This design was run with modified .lib files in place of the original ASAP7 PDK's. Gate delays, capacitances and power were changed (see the excerpt below), so these are not the results of the original ASAP7. The PDK's .lef, .gds and wire RC files are unchanged.

`src/rtl/pend_priority_encoder_if.sv`:
```
// Event/issue bus between event sources, the pending priority encoder and its consumer.
// Signals:
//   req_in    event pulses, one bit per channel
//   mask      per-channel eligibility (1 = may be selected)
//   clr_all   synchronous clear of pending bits and output stage
//   out_idx   issued channel index
//   out_valid out_idx holds an issued channel
//   out_ready consumer accepts when out_valid && out_ready
//   pending   current pending register
//   overflow  one-cycle pulse: an event merged into an already pending bit
// Modports: slave = encoder, master = sources/consumer side.
interface pend_priority_encoder_if #(
    parameter int unsigned N     = 8,
    parameter int unsigned IDX_W = 3
) ();
    logic [N-1:0]     req_in;
    logic [N-1:0]     mask;
    logic             clr_all;
    logic [IDX_W-1:0] out_idx;
    logic             out_valid;
    logic             out_ready;
    logic [N-1:0]     pending;
    logic             overflow;

    modport slave (
        input  req_in, mask, clr_all, out_ready,
        output out_idx, out_valid, pending, overflow
    );

    modport master (
        output req_in, mask, clr_all, out_ready,
        input  out_idx, out_valid, pending, overflow
    );
endinterface

```
`src/rtl/pend_priority_encoder.sv`:
```
// Registered pending-event priority encoder.
// Latches event pulses into a sticky pending register and issues one eligible channel index
// per cycle over a valid/ready handshake, by fixed MSB-first priority (RR_MODE=0) or
// round-robin (RR_MODE=1, last-served channel lowest priority).
// Ports:
//   clk    system clock, rising edge
//   rst_n  asynchronous active-low reset
//   bus    pend_priority_encoder_if slave modport (see interface header)
// IDX_W must equal $clog2(N).
module pend_priority_encoder #(
    parameter int unsigned N       = 8,
    parameter int unsigned IDX_W   = 3,
    parameter bit          RR_MODE = 1'b0
) (
    input  logic                    clk,
    input  logic                    rst_n,
    pend_priority_encoder_if.slave  bus
);

    logic [N-1:0]     pending_q, pending_d;
    logic [N-1:0]     cand, pop_vec;
    logic [IDX_W-1:0] idx_q, last_q;
    logic [IDX_W-1:0] sel, fix_sel, rr_sel, rr_start;
    logic [IDX_W:0]   rr_off, rr_sum;
    logic [2*N-1:0]   cand_rot;
    logic             valid_q, overflow_q, overflow_d;
    logic             any_cand, load_en;

    assign cand     = pending_q & bus.mask;
    assign any_cand = |cand;
    assign load_en  = !valid_q || bus.out_ready;

    // Fixed priority: highest set index wins (later loop iterations override earlier ones).
    always_comb begin
        fix_sel = '0;
        for (int i = 0; i < N; i++) begin
            if (cand[i]) fix_sel = IDX_W'(i);
        end
    end

    // Round-robin: rotate cand so the channel after last_q sits at bit 0, take the lowest
    // set bit, then map the offset back to a channel index modulo N.
    always_comb begin
        rr_start = (last_q == IDX_W'(N - 1)) ? '0 : last_q + 1'b1;
        cand_rot = {cand, cand} >> rr_start;
        rr_off   = '0;
        for (int i = N - 1; i >= 0; i--) begin
            if (cand_rot[i]) rr_off = (IDX_W + 1)'(i);
        end
        rr_sum = {1'b0, rr_start} + rr_off;
        if (rr_sum >= (IDX_W + 1)'(N)) begin
            rr_sel = IDX_W'(rr_sum - (IDX_W + 1)'(N));
        end else begin
            rr_sel = IDX_W'(rr_sum);
        end
    end

    assign sel = RR_MODE ? rr_sel : fix_sel;

    // Pop the selected channel when it is loaded; clr_all overrides the load entirely.
    always_comb begin
        pop_vec = '0;
        if (load_en && any_cand && !bus.clr_all) begin
            pop_vec = N'(1) << sel;
        end
        // A new event wins over a pop of the same bit, so it is not lost.
        pending_d  = bus.clr_all ? '0 : ((pending_q & ~pop_vec) | bus.req_in);
        overflow_d = !bus.clr_all && |(bus.req_in & pending_q & ~pop_vec);
    end

    always_ff @(posedge clk or negedge rst_n) begin
        if (!rst_n) begin
            pending_q  <= '0;
            valid_q    <= 1'b0;
            idx_q      <= '0;
            overflow_q <= 1'b0;
            last_q     <= IDX_W'(N - 1);
        end else begin
            pending_q  <= pending_d;
            overflow_q <= overflow_d;
            if (bus.clr_all) begin
                valid_q <= 1'b0;
            end else if (load_en) begin
                valid_q <= any_cand;
                if (any_cand) begin
                    idx_q <= sel;
                    if (RR_MODE) last_q <= sel;
                end
            end
        end
    end

    assign bus.out_idx   = idx_q;
    assign bus.out_valid = valid_q;
    assign bus.pending   = pending_q;
    assign bus.overflow  = overflow_q;

endmodule

```
`src/flat_wrapper.sv`:
```
// flat-port wrapper written by rule: the top's interface ports become plain ports
module pend_priority_encoder_flat 
#(
    parameter int unsigned N       = 8,
    parameter int unsigned IDX_W   = 3,
    parameter bit          RR_MODE = 1'b0
)
  (clk, rst_n, bus_req_in, bus_mask, bus_clr_all, bus_out_ready, bus_out_idx, bus_out_valid, bus_pending, bus_overflow);
  pend_priority_encoder_if #(.N(N), .IDX_W(IDX_W)) bus_i ();
  input  logic clk;
  input  logic rst_n;
  input wire logic [$bits(bus_i.req_in)-1:0] bus_req_in;
  input wire logic [$bits(bus_i.mask)-1:0] bus_mask;
  input wire logic [$bits(bus_i.clr_all)-1:0] bus_clr_all;
  input wire logic [$bits(bus_i.out_ready)-1:0] bus_out_ready;
  output wire logic [$bits(bus_i.out_idx)-1:0] bus_out_idx;
  output wire logic [$bits(bus_i.out_valid)-1:0] bus_out_valid;
  output wire logic [$bits(bus_i.pending)-1:0] bus_pending;
  output wire logic [$bits(bus_i.overflow)-1:0] bus_overflow;
  assign bus_i.req_in = bus_req_in;
  assign bus_i.mask = bus_mask;
  assign bus_i.clr_all = bus_clr_all;
  assign bus_i.out_ready = bus_out_ready;
  assign bus_out_idx = bus_i.out_idx;
  assign bus_out_valid = bus_i.out_valid;
  assign bus_pending = bus_i.pending;
  assign bus_overflow = bus_i.overflow;
  pend_priority_encoder #(.N(N), .IDX_W(IDX_W), .RR_MODE(RR_MODE)) u_core (.clk(clk), .rst_n(rst_n), .bus(bus_i));
endmodule
```
`config.mk`:
```
export PLATFORM = asap7
export DESIGN_NAME = pend_priority_encoder_flat
export DESIGN_NICKNAME = d
export VERILOG_FILES = /design/src/rtl/pend_priority_encoder_if.sv /design/src/rtl/pend_priority_encoder.sv /design/src/flat_wrapper.sv
export SDC_FILE = /design/constraint.sdc
export NUM_CORES = 1
export LEC_CHECK = 0
export BC_NLDM_LIB_FILES = /design/modified/asap7sc7p5t_AO_RVT_FF_nldm_211120.lib /design/modified/asap7sc7p5t_INVBUF_RVT_FF_nldm_220122.lib /design/modified/asap7sc7p5t_OA_RVT_FF_nldm_211120.lib /design/modified/asap7sc7p5t_SIMPLE_RVT_FF_nldm_211120.lib /design/modified/asap7sc7p5t_SEQ_RVT_FF_nldm_220123.lib
export BUFFER_PORTS_ARGS = -buffer_cell BUFx2_ASAP7_75t_R
export CAP_MARGIN = 0
export CORE_AREA = 1 1 6.2 7.6
export CORNER = BC
export CTS_BUF_LIST = BUFx16f_ASAP7_75t_R
export CTS_CLUSTER_SIZE = 14
export DETAILED_ROUTE_END_ITERATION = 6
export DIE_AREA = 0 0 7.2 8.6
export PLACE_DENSITY_LB_ADDON = 0.1
export SETUP_SLACK_MARGIN = 50.0
export SLEW_MARGIN = 20
export SYNTH_ARGS = -nofsm -noshare
export SYNTH_HDL_FRONTEND = slang
export SYNTH_SLANG_ARGS = --single-unit
```
`constraint.sdc`:
```
# times in ps, capacitances in fF
create_clock -name clk -period 520 [get_ports clk]
set_input_delay 0 -clock clk [delete_from_list [all_inputs] [get_ports clk]]
set_output_delay 0 -clock clk [all_outputs]
set_load 2 [all_outputs]
```
`asap7_excerpts/config.mk`:
```
# Some lines of asap7/config.mk
# A value set with ?= is a default, which the design's own settings replace.
export DONT_USE_CELLS          = *x1p*_ASAP7* *xp*_ASAP7*
export DONT_USE_CELLS          += SDF* ICG*
export IO_PLACER_H             ?= M4
export IO_PLACER_V             ?= M5
export MIN_ROUTING_LAYER       ?= M2
export MIN_CLK_ROUTING_LAYER   ?= M4
export MAX_ROUTING_LAYER       ?= M7
```
`asap7_excerpts/tech.lef`:
```
# Some lines of asap7/lef/asap7_tech_1x_201209.lef
LAYER M2
  TYPE ROUTING ;
  DIRECTION HORIZONTAL ;
  WIDTH 0.018 ;
  PITCH 0.045 0.036 ;
END M2
LAYER M3
  TYPE ROUTING ;
  DIRECTION VERTICAL ;
  PITCH 0.036 ;
  WIDTH 0.018 ;
END M3
LAYER M4
  TYPE ROUTING ;
  DIRECTION HORIZONTAL ;
  PITCH 0.048 ;
  WIDTH 0.024 ;
END M4
LAYER M5
  TYPE ROUTING ;
  DIRECTION VERTICAL ;
  PITCH 0.048 ;
  WIDTH 0.024 ;
END M5
LAYER M6
  TYPE ROUTING ;
  DIRECTION HORIZONTAL ;
  PITCH 0.064 ;
  WIDTH 0.032 ;
END M6
LAYER M7
  TYPE ROUTING ;
  DIRECTION VERTICAL ;
  PITCH 0.064 ;
  WIDTH 0.032 ;
  TYPE ROUTING ;
  DIRECTION VERTICAL ;
END M7
# Some lines of asap7/lef/asap7sc7p5t_28_R_1x_220121a.lef
SITE asap7sc7p5t
  CLASS CORE ;
  SIZE 0.054 BY 0.270 ;
END asap7sc7p5t
```
`asap7_excerpts/setRC.tcl`:
```
# Some lines of asap7/setRC.tcl
# kohm/um and fF/um, for estimates until the routed wires are extracted.
set_layer_rc -layer M2 -resistance 4.62311E-02 -capacitance 1.84542E-01
set_layer_rc -layer M3 -resistance 3.63251E-02 -capacitance 1.53955E-01
set_layer_rc -layer M4 -resistance 2.03083E-02 -capacitance 1.89434E-01
set_layer_rc -layer M5 -resistance 1.93005E-02 -capacitance 1.71593E-01
set_layer_rc -layer M6 -resistance 1.18619E-02 -capacitance 1.76146E-01
set_layer_rc -layer M7 -resistance 1.25311E-02 -capacitance 1.47030E-01
set_wire_rc -signal -resistance 3.23151E-02 -capacitance 1.73323E-01
set_wire_rc -clock -resistance 5.13971E-02 -capacitance 1.44549E-01
```
`asap7_excerpts/modified/cells.lib`:
```
/* modified .lib (not the original values) */
/* Excerpt of the modified library that the flow read. Cells: for some kinds of gate, the type with
   the most total area after synthesis (run 1). Some cells of the worst setup path after layout (run
   1) are included. Some of that path's arcs have their delay table, with only the index points near
   the path's slews and loads. Where several tables fit an arc's edges, the slowest sets its delay;
   tables that set no delay on this path are left out. The other tables are samples, cut to their
   first index points. Units and nominal conditions, the same in each file, are given once.
   Everything else is left out. */
/* /design/modified/asap7sc7p5t_AO_RVT_FF_nldm_211120.lib (modified) */
library (asap7sc7p5t_AO_RVT_FF_nldm_211120) {
  delay_model : table_lookup;
  capacitive_load_unit (1,ff);
  leakage_power_unit : "1pW";
  time_unit : "1ps";
  voltage_unit : "1V";
  nom_voltage : 0.77;
  lu_table_template (delay_template_7x7_x1) {
    variable_1 : input_net_transition;
    variable_2 : total_output_net_capacitance;
  }
  power_lut_template (power_template_7x7_x1) {
    variable_1 : input_transition_time;
    variable_2 : total_output_net_capacitance;
  }
  cell (AO21x1_ASAP7_75t_R) {
    area : 0.08748;
    leakage_power () {
      value : 167.311;
    }
    pin (Y) {
      direction : output;
      function : "(A1 * A2) + (B)";
      internal_power () {
        related_pin : "B";
        when : "(!A1 * !A2)";
        rise_power (power_template_7x7_x1) {
          index_1 ("5, 10, 20");
          index_2 ("0.72, 1.44");
          values ( \
            "0.149476, 0.156508", \
            "0.142298, 0.148085", \
            "0.138096, 0.143341" \
          );
        }
      }
    }
    pin (A1) {
      direction : input;
      capacitance : 0.632408;
    }
    pin (A2) {
      direction : input;
      capacitance : 0.646856;
    }
    pin (B) {
      direction : input;
      capacitance : 0.647152;
    }
  }
  cell (AO22x2_ASAP7_75t_R) {
    area : 0.1458;
    pin (Y) {
      direction : output;
      function : "(A1 * A2) + (B1 * B2)";
      timing () {
        related_pin : "A2";
        timing_sense : positive_unate;
        timing_type : combinational;
        when : "(A1 * !B1 * B2)";
        cell_fall (delay_template_7x7_x1) {
          index_1 ("20, 40");
          index_2 ("2.88, 5.76");
          values ( \
            "36.5622, 42.7304", \
            "42.1807, 48.46" \
          );
        }
      }
    }
    pin (A1) {
      direction : input;
      capacitance : 0.584158;
    }
    pin (A2) {
      direction : input;
      capacitance : 0.634892;
    }
    pin (B1) {
      direction : input;
      capacitance : 0.621569;
    }
    pin (B2) {
      direction : input;
      capacitance : 0.661741;
    }
  }
  cell (AOI21x1_ASAP7_75t_R) {
    area : 0.11664;
    pin (Y) {
      direction : output;
      function : "(!A1 * !B) + (!A2 * !B)";
      timing () {
        related_pin : "B";
        timing_sense : negative_unate;
        timing_type : combinational;
        when : "(A1 * !A2)";
        cell_rise (delay_template_7x7_x1) {
          index_1 ("10, 20");
          index_2 ("0.36, 0.72, 1.44");
          values ( \
            "11.9945, 13.4764, 16.3343", \
            "15.0742, 17.052, 20.6435" \
          );
        }
      }
    }
    pin (A1) {
      direction : input;
      capacitance : 1.26459;
    }
    pin (A2) {
      direction : input;
      capacitance : 1.11157;
    }
    pin (B) {
      direction : input;
      capacitance : 1.26645;
    }
  }
}
/* /design/modified/asap7sc7p5t_INVBUF_RVT_FF_nldm_220122.lib (modified) */
library (asap7sc7p5t_INVBUF_RVT_FF_nldm_211120) {
  lu_table_template (delay_template_7x7_x1) {
    variable_1 : input_net_transition;
    variable_2 : total_output_net_capacitance;
  }
  cell (INVx1_ASAP7_75t_R) {
    area : 0.04374;
    leakage_power () {
      value : 56.7522;
    }
    pin (Y) {
      direction : output;
      function : "!A";
    }
    pin (A) {
      direction : input;
      capacitance : 0.629019;
    }
  }
  cell (INVx4_ASAP7_75t_R) {
    area : 0.08748;
    pin (Y) {
      direction : output;
      function : "!A";
      timing () {
        related_pin : "A";
        timing_sense : negative_unate;
        timing_type : combinational;
        cell_fall (delay_template_7x7_x1) {
          index_1 ("40, 80, 160");
          index_2 ("2.88, 5.76");
          values ( \
            "11.4194, 16.2858", \
            "14.1283, 20.5503", \
            "16.9304, 25.5537" \
          );
        }
      }
    }
    pin (A) {
      direction : input;
      capacitance : 2.38584;
    }
  }
}
/* /design/modified/asap7sc7p5t_OA_RVT_FF_nldm_211120.lib (modified) */
library (asap7sc7p5t_OA_RVT_FF_nldm_211120) {
  lu_table_template (delay_template_7x7_x1) {
    variable_1 : input_net_transition;
    variable_2 : total_output_net_capacitance;
  }
  power_lut_template (power_template_7x7_x1) {
    variable_1 : input_transition_time;
    variable_2 : total_output_net_capacitance;
  }
  cell (OA211x2_ASAP7_75t_R) {
    area : 0.11664;
    pin (Y) {
      direction : output;
      function : "(A1 * B * C) + (A2 * B * C)";
      timing () {
        related_pin : "B";
        timing_sense : positive_unate;
        timing_type : combinational;
        when : "(A1 * A2 * C)";
        cell_fall (delay_template_7x7_x1) {
          index_1 ("10, 20, 40");
          index_2 ("1.44, 2.88, 5.76");
          values ( \
            "34.4862, 38.1382, 43.9594", \
            "38.4584, 42.1156, 47.9391", \
            "47.2977, 50.9139, 56.7304" \
          );
        }
      }
    }
    pin (A1) {
      direction : input;
      capacitance : 0.600694;
    }
    pin (A2) {
      direction : input;
      capacitance : 0.633165;
    }
    pin (B) {
      direction : input;
      capacitance : 0.485089;
    }
    pin (C) {
      direction : input;
      capacitance : 0.49646;
    }
  }
  cell (OA21x2_ASAP7_75t_R) {
    area : 0.10206;
    leakage_power () {
      value : 163.382;
    }
    pin (Y) {
      direction : output;
      function : "(A1 * B) + (A2 * B)";
      internal_power () {
        related_pin : "B";
        when : "(!A1 * A2)";
        rise_power (power_template_7x7_x1) {
          index_1 ("5, 10");
          index_2 ("1.44, 2.88");
          values ( \
            "0.236577, 0.247525", \
            "0.230148, 0.24037" \
          );
        }
      }
    }
    pin (A1) {
      direction : input;
      capacitance : 0.686376;
    }
    pin (A2) {
      direction : input;
      capacitance : 0.719824;
    }
    pin (B) {
      direction : input;
      capacitance : 0.706316;
    }
  }
}
/* /design/modified/asap7sc7p5t_SIMPLE_RVT_FF_nldm_211120.lib (modified) */
library (asap7sc7p5t_SIMPLE_RVT_FF_nldm_250407) {
  lu_table_template (delay_template_7x7) {
    variable_1 : input_net_transition;
    variable_2 : total_output_net_capacitance;
  }
  cell (AND2x2_ASAP7_75t_R) {
    area : 0.08748;
    cell_leakage_power : 193.746;
    leakage_power () {
      value : 193.746;
    }
    pin (Y) {
      direction : output;
      function : "(A * B)";
    }
    pin (A) {
      direction : input;
      capacitance : 0.582493;
    }
    pin (B) {
      direction : input;
      capacitance : 0.594321;
    }
  }
  cell (AND2x4_ASAP7_75t_R) {
    area : 0.1458;
    pin (Y) {
      direction : output;
      function : "(A * B)";
      timing () {
        related_pin : "B";
        timing_sense : positive_unate;
        timing_type : combinational;
        cell_fall (delay_template_7x7) {
          index_1 ("10, 20, 40, 80");
          index_2 ("2.88, 5.76, 11.52");
          values ( \
            "27.8593, 31.9612, 38.9989", \
            "33.6428, 37.7441, 44.8138", \
            "42.266, 46.5911, 53.8709", \
            "54.4372, 59.0975, 66.6618" \
          );
        }
      }
    }
    pin (A) {
      direction : input;
      capacitance : 1.16214;
    }
    pin (B) {
      direction : input;
      capacitance : 1.11992;
    }
  }
  cell (NAND2x1_ASAP7_75t_R) {
    area : 0.08748;
    cell_leakage_power : 114.646;
    leakage_power () {
      value : 114.646;
    }
    pin (Y) {
      direction : output;
      function : "(!A) + (!B)";
      timing () {
        related_pin : "A";
        timing_sense : negative_unate;
        timing_type : combinational;
        cell_rise (delay_template_7x7) {
          index_1 ("5, 10, 20");
          index_2 ("0.72, 1.44");
          values ( \
            "14.1915, 17.8557", \
            "17.191, 20.877", \
            "22.4986, 26.8843" \
          );
        }
      }
    }
    pin (A) {
      direction : input;
      capacitance : 1.01424;
    }
    pin (B) {
      direction : input;
      capacitance : 1.01572;
    }
  }
  cell (NOR2x1_ASAP7_75t_R) {
    area : 0.08748;
    cell_leakage_power : 88.5347;
    leakage_power () {
      value : 88.5347;
    }
    pin (Y) {
      direction : output;
      function : "(!A * !B)";
      timing () {
        related_pin : "A";
        timing_sense : negative_unate;
        timing_type : combinational;
        cell_rise (delay_template_7x7) {
          index_1 ("5, 10, 20");
          index_2 ("0.72, 1.44");
          values ( \
            "10.4339, 13.3389", \
            "12.3081, 15.3058", \
            "14.7226, 18.2967" \
          );
        }
      }
    }
    pin (A) {
      direction : input;
      capacitance : 1.27464;
    }
    pin (B) {
      direction : input;
      capacitance : 1.2919;
    }
  }
  cell (OR4x2_ASAP7_75t_R) {
    area : 0.11664;
    cell_leakage_power : 287.089;
    leakage_power () {
      value : 287.089;
    }
    pin (Y) {
      direction : output;
      function : "(A) + (B) + (C) + (D)";
      timing () {
        related_pin : "A";
        timing_sense : positive_unate;
        timing_type : combinational;
        cell_fall (delay_template_7x7) {
          index_1 ("20, 40");
          index_2 ("1.44, 2.88, 5.76, 11.52");
          values ( \
            "40.3898, 44.5727, 51.29, 62.2774", \
            "47.5918, 51.7832, 58.4512, 69.4476" \
          );
        }
      }
    }
    pin (A) {
      direction : input;
      capacitance : 0.794913;
    }
    pin (B) {
      direction : input;
      capacitance : 0.742904;
    }
    pin (C) {
      direction : input;
      capacitance : 0.740136;
    }
    pin (D) {
      direction : input;
      capacitance : 0.761955;
    }
  }
  cell (TIEHIx1_ASAP7_75t_R) {
    area : 0.04374;
    cell_leakage_power : 1.85077;
    leakage_power () {
      value : 1.85077;
    }
    pin (H) {
      direction : output;
      function : "1";
    }
  }
}
/* /design/modified/asap7sc7p5t_SEQ_RVT_FF_nldm_220123.lib (modified) */
library (asap7sc7p5t_SEQ_RVT_FF_nldm_220123) {
  lu_table_template (delay_template_7x7) {
    variable_1 : input_net_transition;
    variable_2 : total_output_net_capacitance;
  }
  power_lut_template (passive_power_template_7x1) {
    variable_1 : input_transition_time;
  }
  cell (DFFASRHQNx1_ASAP7_75t_R) {
    area : 0.37908;
    leakage_power () {
      value : 324.141;
    }
    pin (QN) {
      direction : output;
      function : "IQN";
      timing () {
        related_pin : "CLK";
        timing_sense : non_unate;
        timing_type : rising_edge;
        cell_rise (delay_template_7x7) {
          index_1 ("5, 10");
          index_2 ("2.88, 5.76");
          values ( \
            "57.4187, 69.4194", \
            "59.3134, 71.3117" \
          );
        }
      }
    }
    pin (CLK) {
      direction : input;
      capacitance : 0.483026;
      internal_power () {
        when : "(!D * !RESETN * !SETN * !QN)";
        rise_power (passive_power_template_7x1) {
          index_1 ("5, 10, 20");
          values ( \
            "0.337845, 0.332957, 0.328222" \
          );
        }
      }
    }
    pin (D) {
      direction : input;
      capacitance : 0.598492;
    }
    pin (RESETN) {
      direction : input;
      capacitance : 0.770793;
    }
    pin (SETN) {
      direction : input;
      capacitance : 1.11788;
    }
    ff (IQN,IQNN) {
      clear : "!SETN";
      clocked_on : "CLK";
      next_state : "!D";
      preset : "!RESETN";
    }
  }
}
```
# results with the modified .lib
**Use of the excerpt's cells after synthesis (run 1)**

Instances and area:

| cell | number | total area (um^2) |
|---|---|---|
| DFFASRHQNx1 | 13 | 4.928 |
| OA21x2 | 12 | 1.225 |
| OA211x2 | 4 | 0.467 |
| AO21x1 | 5 | 0.437 |
| INVx1 | 10 | 0.437 |
| NAND2x1 | 5 | 0.437 |
| AND2x2 | 4 | 0.350 |
| AO22x2 | 2 | 0.292 |
| AOI21x1 | 2 | 0.233 |
| OR4x2 | 2 | 0.233 |
| INVx4 | 2 | 0.175 |
| NOR2x1 | 2 | 0.175 |
| AND2x4 | 1 | 0.146 |
| TIEHIx1 | 1 | 0.044 |
| other types (15) | 25 | 3.047 |
| total | 90 | 12.626 |

**Cell delays on the worst setup path of the routed design (run 1)**

Extracted parasitics: loads include the wires, and delays are computed at the effective capacitance, not at the whole load.

- Kind: reg2reg
- Launch clock arrival: 35.7 ps

Arcs:

| cell | arc | edge in and out | wire delay to the input (ps) | slew at the input (ps) | load (fF) | arc delay (ps) |
|---|---|---|---|---|---|---|
| DFFASRHQNx1 | CLK->QN | rise->rise | 0.0 | 8.5 | 3.94 | 62.9 |
| INVx4 | A->Y | rise->fall | 0.4 | 42.8 | 5.05 | 15.2 |
| AO22x2 | A2->Y | fall->fall | 0.4 | 20.5 | 4.40 | 39.7 |
| OR4x2 | A->Y | fall->fall | 0.3 | 24.4 | 3.39 | 47.2 |
| AND2x4 | B->Y | fall->fall | 0.2 | 22.5 | 3.19 | 35.1 |
| OA211x2 | B->Y | fall->fall | 0.2 | 15.4 | 1.47 | 36.7 |
| AOI21x1 | B->Y | fall->rise | 0.2 | 14.3 | 0.71 | 14.9 |

- Arrival time: 289.2 ps
- Data required time: 538.0 ps
- Setup slack: 248.8 ps

# results with the modified .lib
==> results of run 1 <==
-- placed cells by master (no fill, tap or decap) --
master,Yosys,final
OR2x2,1,1
INVx3,4,4
INVx4,2,2
DFFASRHQNx1,13,13
OR3x1,2,2
OA22x2,1,1
AO32x1,2,2
AO21x1,5,5
AO221x1,1,1
AOI22x1,3,3
OA211x2,4,4
AND4x1,1,1
AND2x4,1,1
AND2x2,4,4
AO221x2,1,1
INVx1,10,11
OA21x2,12,12
AOI21x1,2,2
OR3x2,1,1
OR4x2,2,2
BUFx16f,0,3
TIEHIx1,1,13
AO22x1,2,2
AO22x2,2,2
INVx2,2,2
NOR2x2,1,1
NOR2x1,2,2
NAND2x1,5,5
BUFx2,0,41
OA31x2,2,2
AOI221x1,1,1
-- stage by stage --
stage	instances	total power (W)	setup WS (ps)	util, %
floorplan	102	0.0000684	257	-
global placement	182	0.0000810	249	50.8
detailed placement	182	0.0000811	250	50.8
CTS	195	0.000152	248	55.8
global route	195	0.000155	241	55.8
finish	195	0.000151	249	55.8
-- where the power goes --
group          internal [W]  leakage, nW  switching [W]
Clock             0.0000530         1.23      0.0000167
Sequential        0.0000356         2.54     0.00000286
Combinational     0.0000224         11.0      0.0000209
Total              0.000111         14.7      0.0000404
-- layer usage --
metal / share of wire [%] / vias to the layer above / GRT usage, %
M2: 36 / 561 / 12.0
M6: 0 / 0 / 0
M4: 9.5 / 22 / 2.76
M1: - / 422 / -
M5: 7.3 / 0 / 3.43
M7: 0 / - / 0
M3: 47 / 52 / 10.8
-- registers in the layout (all words and copies together) (netlist names) --
name / cells
u_core.bus.pending: 8
u_core.bus.out_idx: 3
u_core.bus.out_valid: 1
u_core.bus.overflow: 1
-- cell type report --
cell class	count	area, um^2	share of cell area (%)
Multi-Input combinational cell	58	6.63	35.8
Sequential cell	13	4.93	26.6
Timing Repair Buffer	41	2.99	16.1
Tap cell	48	1.40	7.55
Inverter	18	1.02	5.50
Clock buffer	3	0.962	5.19
Tie cell	13	0.569	3.07
Clock inverter	1	0.0437	0.236
-- how the worst max path moves through the flow --
stage / end / slack (ps) / depth (start not counted)
finish: u_core.bus.out_idx[1] / 249 / 6
detailed placement: u_core.bus.out_idx[1] / 250 / 6
global route: u_core.bus.out_idx[1] / 241 / 6
floorplan: u_core.bus.out_idx[1] / 257 / 6
CTS: u_core.bus.out_idx[1] / 248 / 6
global placement: u_core.bus.out_idx[1] / 249 / 6
-- worst max-delay path, delay by kind of cell (launching register included) --
family | cells | cell delay (ps)
AOI/OAI and AO/OA | 3 | 91
buffers and inverters | 1 | 15
DFF | 1 | 63
and+or+nand+nor | 2 | 82
-- cells by family (layout without fill, tap and decap cells) --
| group | Yosys count | after routing | share of synthesized area (%) |
|---|---|---|---|
| AND/OR/NAND/NOR | 20 | 20 | 15.5 |
| AO/OA/AOI/OAI | 38 | 38 | 37.1 |
| other | 1 | 13 | 0.346 |
| flip-flops | 13 | 13 | 39.0 |
| buffers and inverters | 18 | 63 | 8.08 |
-- what timing repair did --
item                                   in CTS  in global routing
resized for setup                           0                  0
hold buffers                                9                  0
setup buffers                               0                  0
endpoints found under the hold margin      19                  0
==> out/results.ini, run 1 <==
[cts]
cts_tree=done
cts_sinks=13
root_buffer=BUFx16f
cts_buffers=3
clock_path_buffers=2
insertion_delay_ps=36
cts_max_level=1
cts.clk_slew.worst_paths_ps=8

[hold_path]
whs_path_depth=3
hold_class=in2reg
min-delay-start=bus_req_in[7]
min_to=u_core.bus.pending[7]

[synthesis]
yosysSeqAreaShare_pct=39.0
synth_most_common_cell=DFFASRHQNx1
netlist_area_um2=12.6
synth_area_leaders=DFFASRHQNx1 39%, OA21x2 9.7%, OA211x2 3.7%
syn_area_per_cell_um2=0.140
ys_types=29
yosys-top-cells-count=13 x DFFASRHQNx1, 12 x OA21x2, 10 x INVx1, 5 x AO21x1, 5 x NAND2x1
synth_flop_cell=DFFASRHQNx1
synth_cells=90
synth_top_area_share_pct=39.0
yosysTopAreaCell=DFFASRHQNx1
yosys_warnings=1
async_flop_share_pct=100
ys_seq_elements=13

[power]
vdd_ir_drop_max_mv=3.67
power_density_nw_per_um2=8160
power_leakage_nw=14.7

[die]
start_util_pct=38.0
rows=24
core_area_um2=33.2
die_w_um=7.20
die-area_um2=61.9
die_y_um=8.60
io_pins=33

[placement]
placed_cell_area_um2=16.9
portBuffers=32
routabilityCongestion=0.485
dp_hpwl_um=234

[timing]
period_needed_ps=271
rsz0062_at_grt=false
slew_headroom_pct=78.5
hold_violations=0
setup_viol=0
fin_crit_sh_pct=52.2
max_freq_mhz=3690
drv_slew=0
tns_ps=0
whs_ps=1.32
finalClockSkew_ps=1.01
worst_pin_slew_ps=68.8

[worst_setup_path]
cp_max_fo=5
crit_chain=INVx4 -> AO22x2 -> OR4x2 -> AND2x4 -> OA211x2 -> AOI21x1
r2r_setup_slack_ps=249
crit_required_ps=538
reg2reg_to=u_core.bus.out_idx[1]
critical_path_class=reg2reg
r2r_start=u_core.bus.pending[7]
startpoint=u_core.bus.pending[7]
rr_worst_depth=6
worstSetupEndpointType=flip-flop
start_kind=flip-flop
slowest_delay_ps=63
slowest_stage=DFFASRHQNx1
worst_ep_arrival_time_ps=289

[drt]
drcViolationCount=0
dr_wl_m4_um=26
wl_um=275
ant_nets=0
drt-m2-wl_um=99
drt-pass1-iter-count=2
avgRoutedWirePerCell_um=1.41
dr_wl_m3_um=129
vias=1057
vias_per_cell=5.42
first_iter_violations=8

[global_route]
grt_pass1_wl_um=463
grt_util_all_layers_pct=5.87
grt_pass1_vias=1035
grt-ovfl-total=0
grt_max_degree=14

[status]
outcome=finished, final reports clean

[job]
drv_cap=0

[layout]
fin_nets=168
drive_above_1_share_pct=57.1
fillers=203
synthToLayoutAreaGrowth_pct=46.9
antennaDiodeCount=0
fin_area_um2=18.5

Power figures use the tool's default switching activity.
==> run 2, diff against run 1 <==
==> constraint.sdc (replaced) <==
# times in ps, capacitances in fF
create_clock -name clk -period 250 [get_ports clk]
set_input_delay 0 -clock clk [delete_from_list [all_inputs] [get_ports clk]]
set_output_delay 0 -clock clk [all_outputs]
set_load 2 [all_outputs]
# results with the modified .lib
==> out/results.ini, run 2 (synthesis gave the netlist of run 1 again) <==
[status]
outcome=finished, violations left
violations=setup timing

[power]
p_int_w=0.000243  ; +120%
comb_power_share_pct=32.4  ; +3.8 points
seqPwrFrac_pct=23.9  ; -1.5 points
power_density_nw_per_um2=16300  ; +100%
pwr-share-clk_pct=43.7  ; -2.3 points
vdd_ir_drop_max_mv=7.83  ; +110%
p_switching_w=0.0000897  ; +120%
swShare_pct=26.9  ; +0.23 points
power_leakage_nw=16.9  ; +14%

[die]
die-area_um2=61.9  ; unchanged
io_pins=33  ; unchanged
rows=24  ; unchanged
core_area_um2=33.2  ; unchanged
start_util_pct=38.0  ; unchanged
die_w_um=7.20  ; unchanged
die_y_um=8.60  ; unchanged

[drt]
drt-pass1-iter-count=2  ; unchanged
wl_um=310  ; +13%
dr_wl_m4_um=26  ; unchanged
avgRoutedWirePerCell_um=1.45  ; +2.7%
dr_wl_m3_um=159  ; +23%
vias=1159  ; +9.6%
first_iter_violations=16  ; +8
ant_nets=0  ; unchanged
drcViolationCount=0  ; unchanged
vias_per_cell=5.42  ; about the same
drt-m2-wl_um=103  ; +4.0%

[layout]
fin_nets=187  ; +11%
layout_commonest_cell=BUFx2
largest_reg_flops=8  ; unchanged
fin_area_um2=20.4  ; +10%
layout_common_cells=41 x BUFx2, 18 x BUFx3, 13 x DFFASRHQNx1, 13 x TIEHIx1, 12 x OA21x2
drive_above_1_share_pct=63.9  ; +6.7 points
synthToLayoutAreaGrowth_pct=61.8
antennaDiodeCount=0  ; unchanged

[worst_setup_path]
startpoint=u_core.bus.pending[4]
cp-endpoint=u_core.bus.out_idx[1]
slowest_stage=DFFASRHQNx1
cp_max_fo=4  ; -1
r2r_setup_slack_ps=-13  ; -262 ps
slowest_delay_ps=61  ; -2 ps
critPathTopFamily=compound AO/OA/AOI/OAI gates
r2r_start=u_core.bus.pending[4]
reg2reg_to=u_core.bus.out_idx[1]
start_kind=flip-flop
worst_ep_arrival_time_ps=282  ; -7 ps
crit_chain=INVx3 -> AO22x2 -> OR4x2 -> AND2x4 -> OA211x2 -> AOI21x1
rr_worst_depth=6  ; unchanged
worst-path-stages=6  ; unchanged
crit_buf_inv=1  ; unchanged
crit_required_ps=269  ; -269 ps
worstSetupEndpointType=flip-flop
critical_path_class=reg2reg

[global_route]
grt_pass1_vias=1202  ; +16%
grt_util_all_layers_pct=6.52  ; +0.65 points
grt_pass1_wl_um=512  ; +11%
grt_max_degree=14  ; unchanged
grt-ovfl-total=0  ; unchanged

[hold_path]
whs_path_depth=3  ; unchanged
hold_class=in2reg

[placement]
routabilityCongestion=0.505  ; +4.1%
dp_hpwl_um=250  ; +7.2%
portBuffers=32  ; unchanged
placed_cell_area_um2=18.2  ; +7.8%

[cts]
clock_path_buffers=2  ; unchanged
cts_max_level=1  ; unchanged
cts_buffers=3  ; unchanged
insertion_delay_ps=36  ; about the same
cts_tree=done
root_buffer=BUFx16f
cts.clk_slew.worst_paths_ps=9  ; about the same
cts_sinks=13  ; unchanged

[timing]
hold_violations=0  ; unchanged
slew_headroom_pct=77.3  ; -1.2 points
fin_ws_ps=-12.9  ; -262 ps
rsz0062_at_grt=true
finalClockSkew_ps=1.49  ; +0.479 ps
tns_ps=-35.7  ; -35.7 ps
period_needed_ps=263  ; -8.26 ps
setup_viol=4  ; +4
max_freq_mhz=3800  ; +3.1%
drv_slew=0  ; unchanged
worst_pin_slew_ps=72.5  ; +3.69 ps
fin_crit_sh_pct=105  ; +53 points

[job]
drv_cap=0  ; unchanged

## run 2: layer usage
metal	track usage (%)	share of wire, %
M3	13.7	51
M6	0	0
M7	0	0
M5	3.56	6.5
M2	11.4	33
M4	2.97	8.4
## run 2: how the worst min path moves through the flow
stage          slack, ps           from                    end
4_1_cts                1  bus_req_in[1]  u_core.bus.pending[1]
3_3_place_gp           5          rst_n   u_core.bus.out_valid
2_1_floorplan        -21          rst_n  u_core.bus.out_idx[0]
5_1_grt                1  bus_req_in[6]  u_core.bus.pending[6]
6_report             0.9  bus_req_in[6]  u_core.bus.pending[6]
3_5_place_dp           5          rst_n  u_core.bus.out_idx[2]
## run 2: worst reg2reg max path, delay by kind of cell, from the launching register on
family,cells,stage delay (ps)
buffers and inverters,1,12
AOI/OAI and AO/OA,3,88
DFF,1,61
and+or+nand+nor,2,84
## run 2: what timing repair did
item / CTS / global route
gates resized for setup: 3 / 2
hold endpoints to repair: 19 / 0
setup endpoints to repair: 12 / 12
pin swaps: 11 / 8
setup buffers: 3 / 1
hold buffers: 9 / 0
## run 2: layout make-up
| type | instances | area, um^2 |
|---|---|---|
| Clock buffer | 3 | 0.962 |
| Clock inverter | 1 | 0.0437 |
| Fill cell | 198 | 12.8 |
| Inverter | 18 | 1.06 |
| Multi-Input combinational cell | 58 | 6.75 |
| Sequential cell | 13 | 4.93 |
| Tap cell | 48 | 1.40 |
| Tie cell | 13 | 0.569 |
| Timing Repair Buffer | 60 | 4.71 |
## run 2: power by group through the flow
stage / sequential (W) / combinational (W) / clock (W)
detailed placement: 0.0000806 / 0.0000990 / 0
global placement: 0.0000806 / 0.0000985 / 0
finish: 0.0000796 / 0.000108 / 0.000146
CTS: 0.0000797 / 0.000106 / 0.000146
floorplan: 0.0000804 / 0.0000619 / 0
global route: 0.0000800 / 0.000112 / 0.000150
## run 2: metrics by stage
stage | setup slack [ps] | std cells | power [W] | hold slack [ps] | utilization (%)
3_3_place_gp | -14.7 | 197 | 0.000179 | 4.79 | 54.7
4_1_cts | -10.4 | 213 | 0.000332 | 1.14 | 61.0
2_1_floorplan | -12.0 | 102 | 0.000142 | -21.0 | -
6_report | -12.9 | 214 | 0.000333 | 0.857 | 61.4
3_5_place_dp | -12.0 | 197 | 0.000180 | 5.11 | 54.7
5_1_grt | -18.6 | 214 | 0.000342 | 1.06 | 61.4
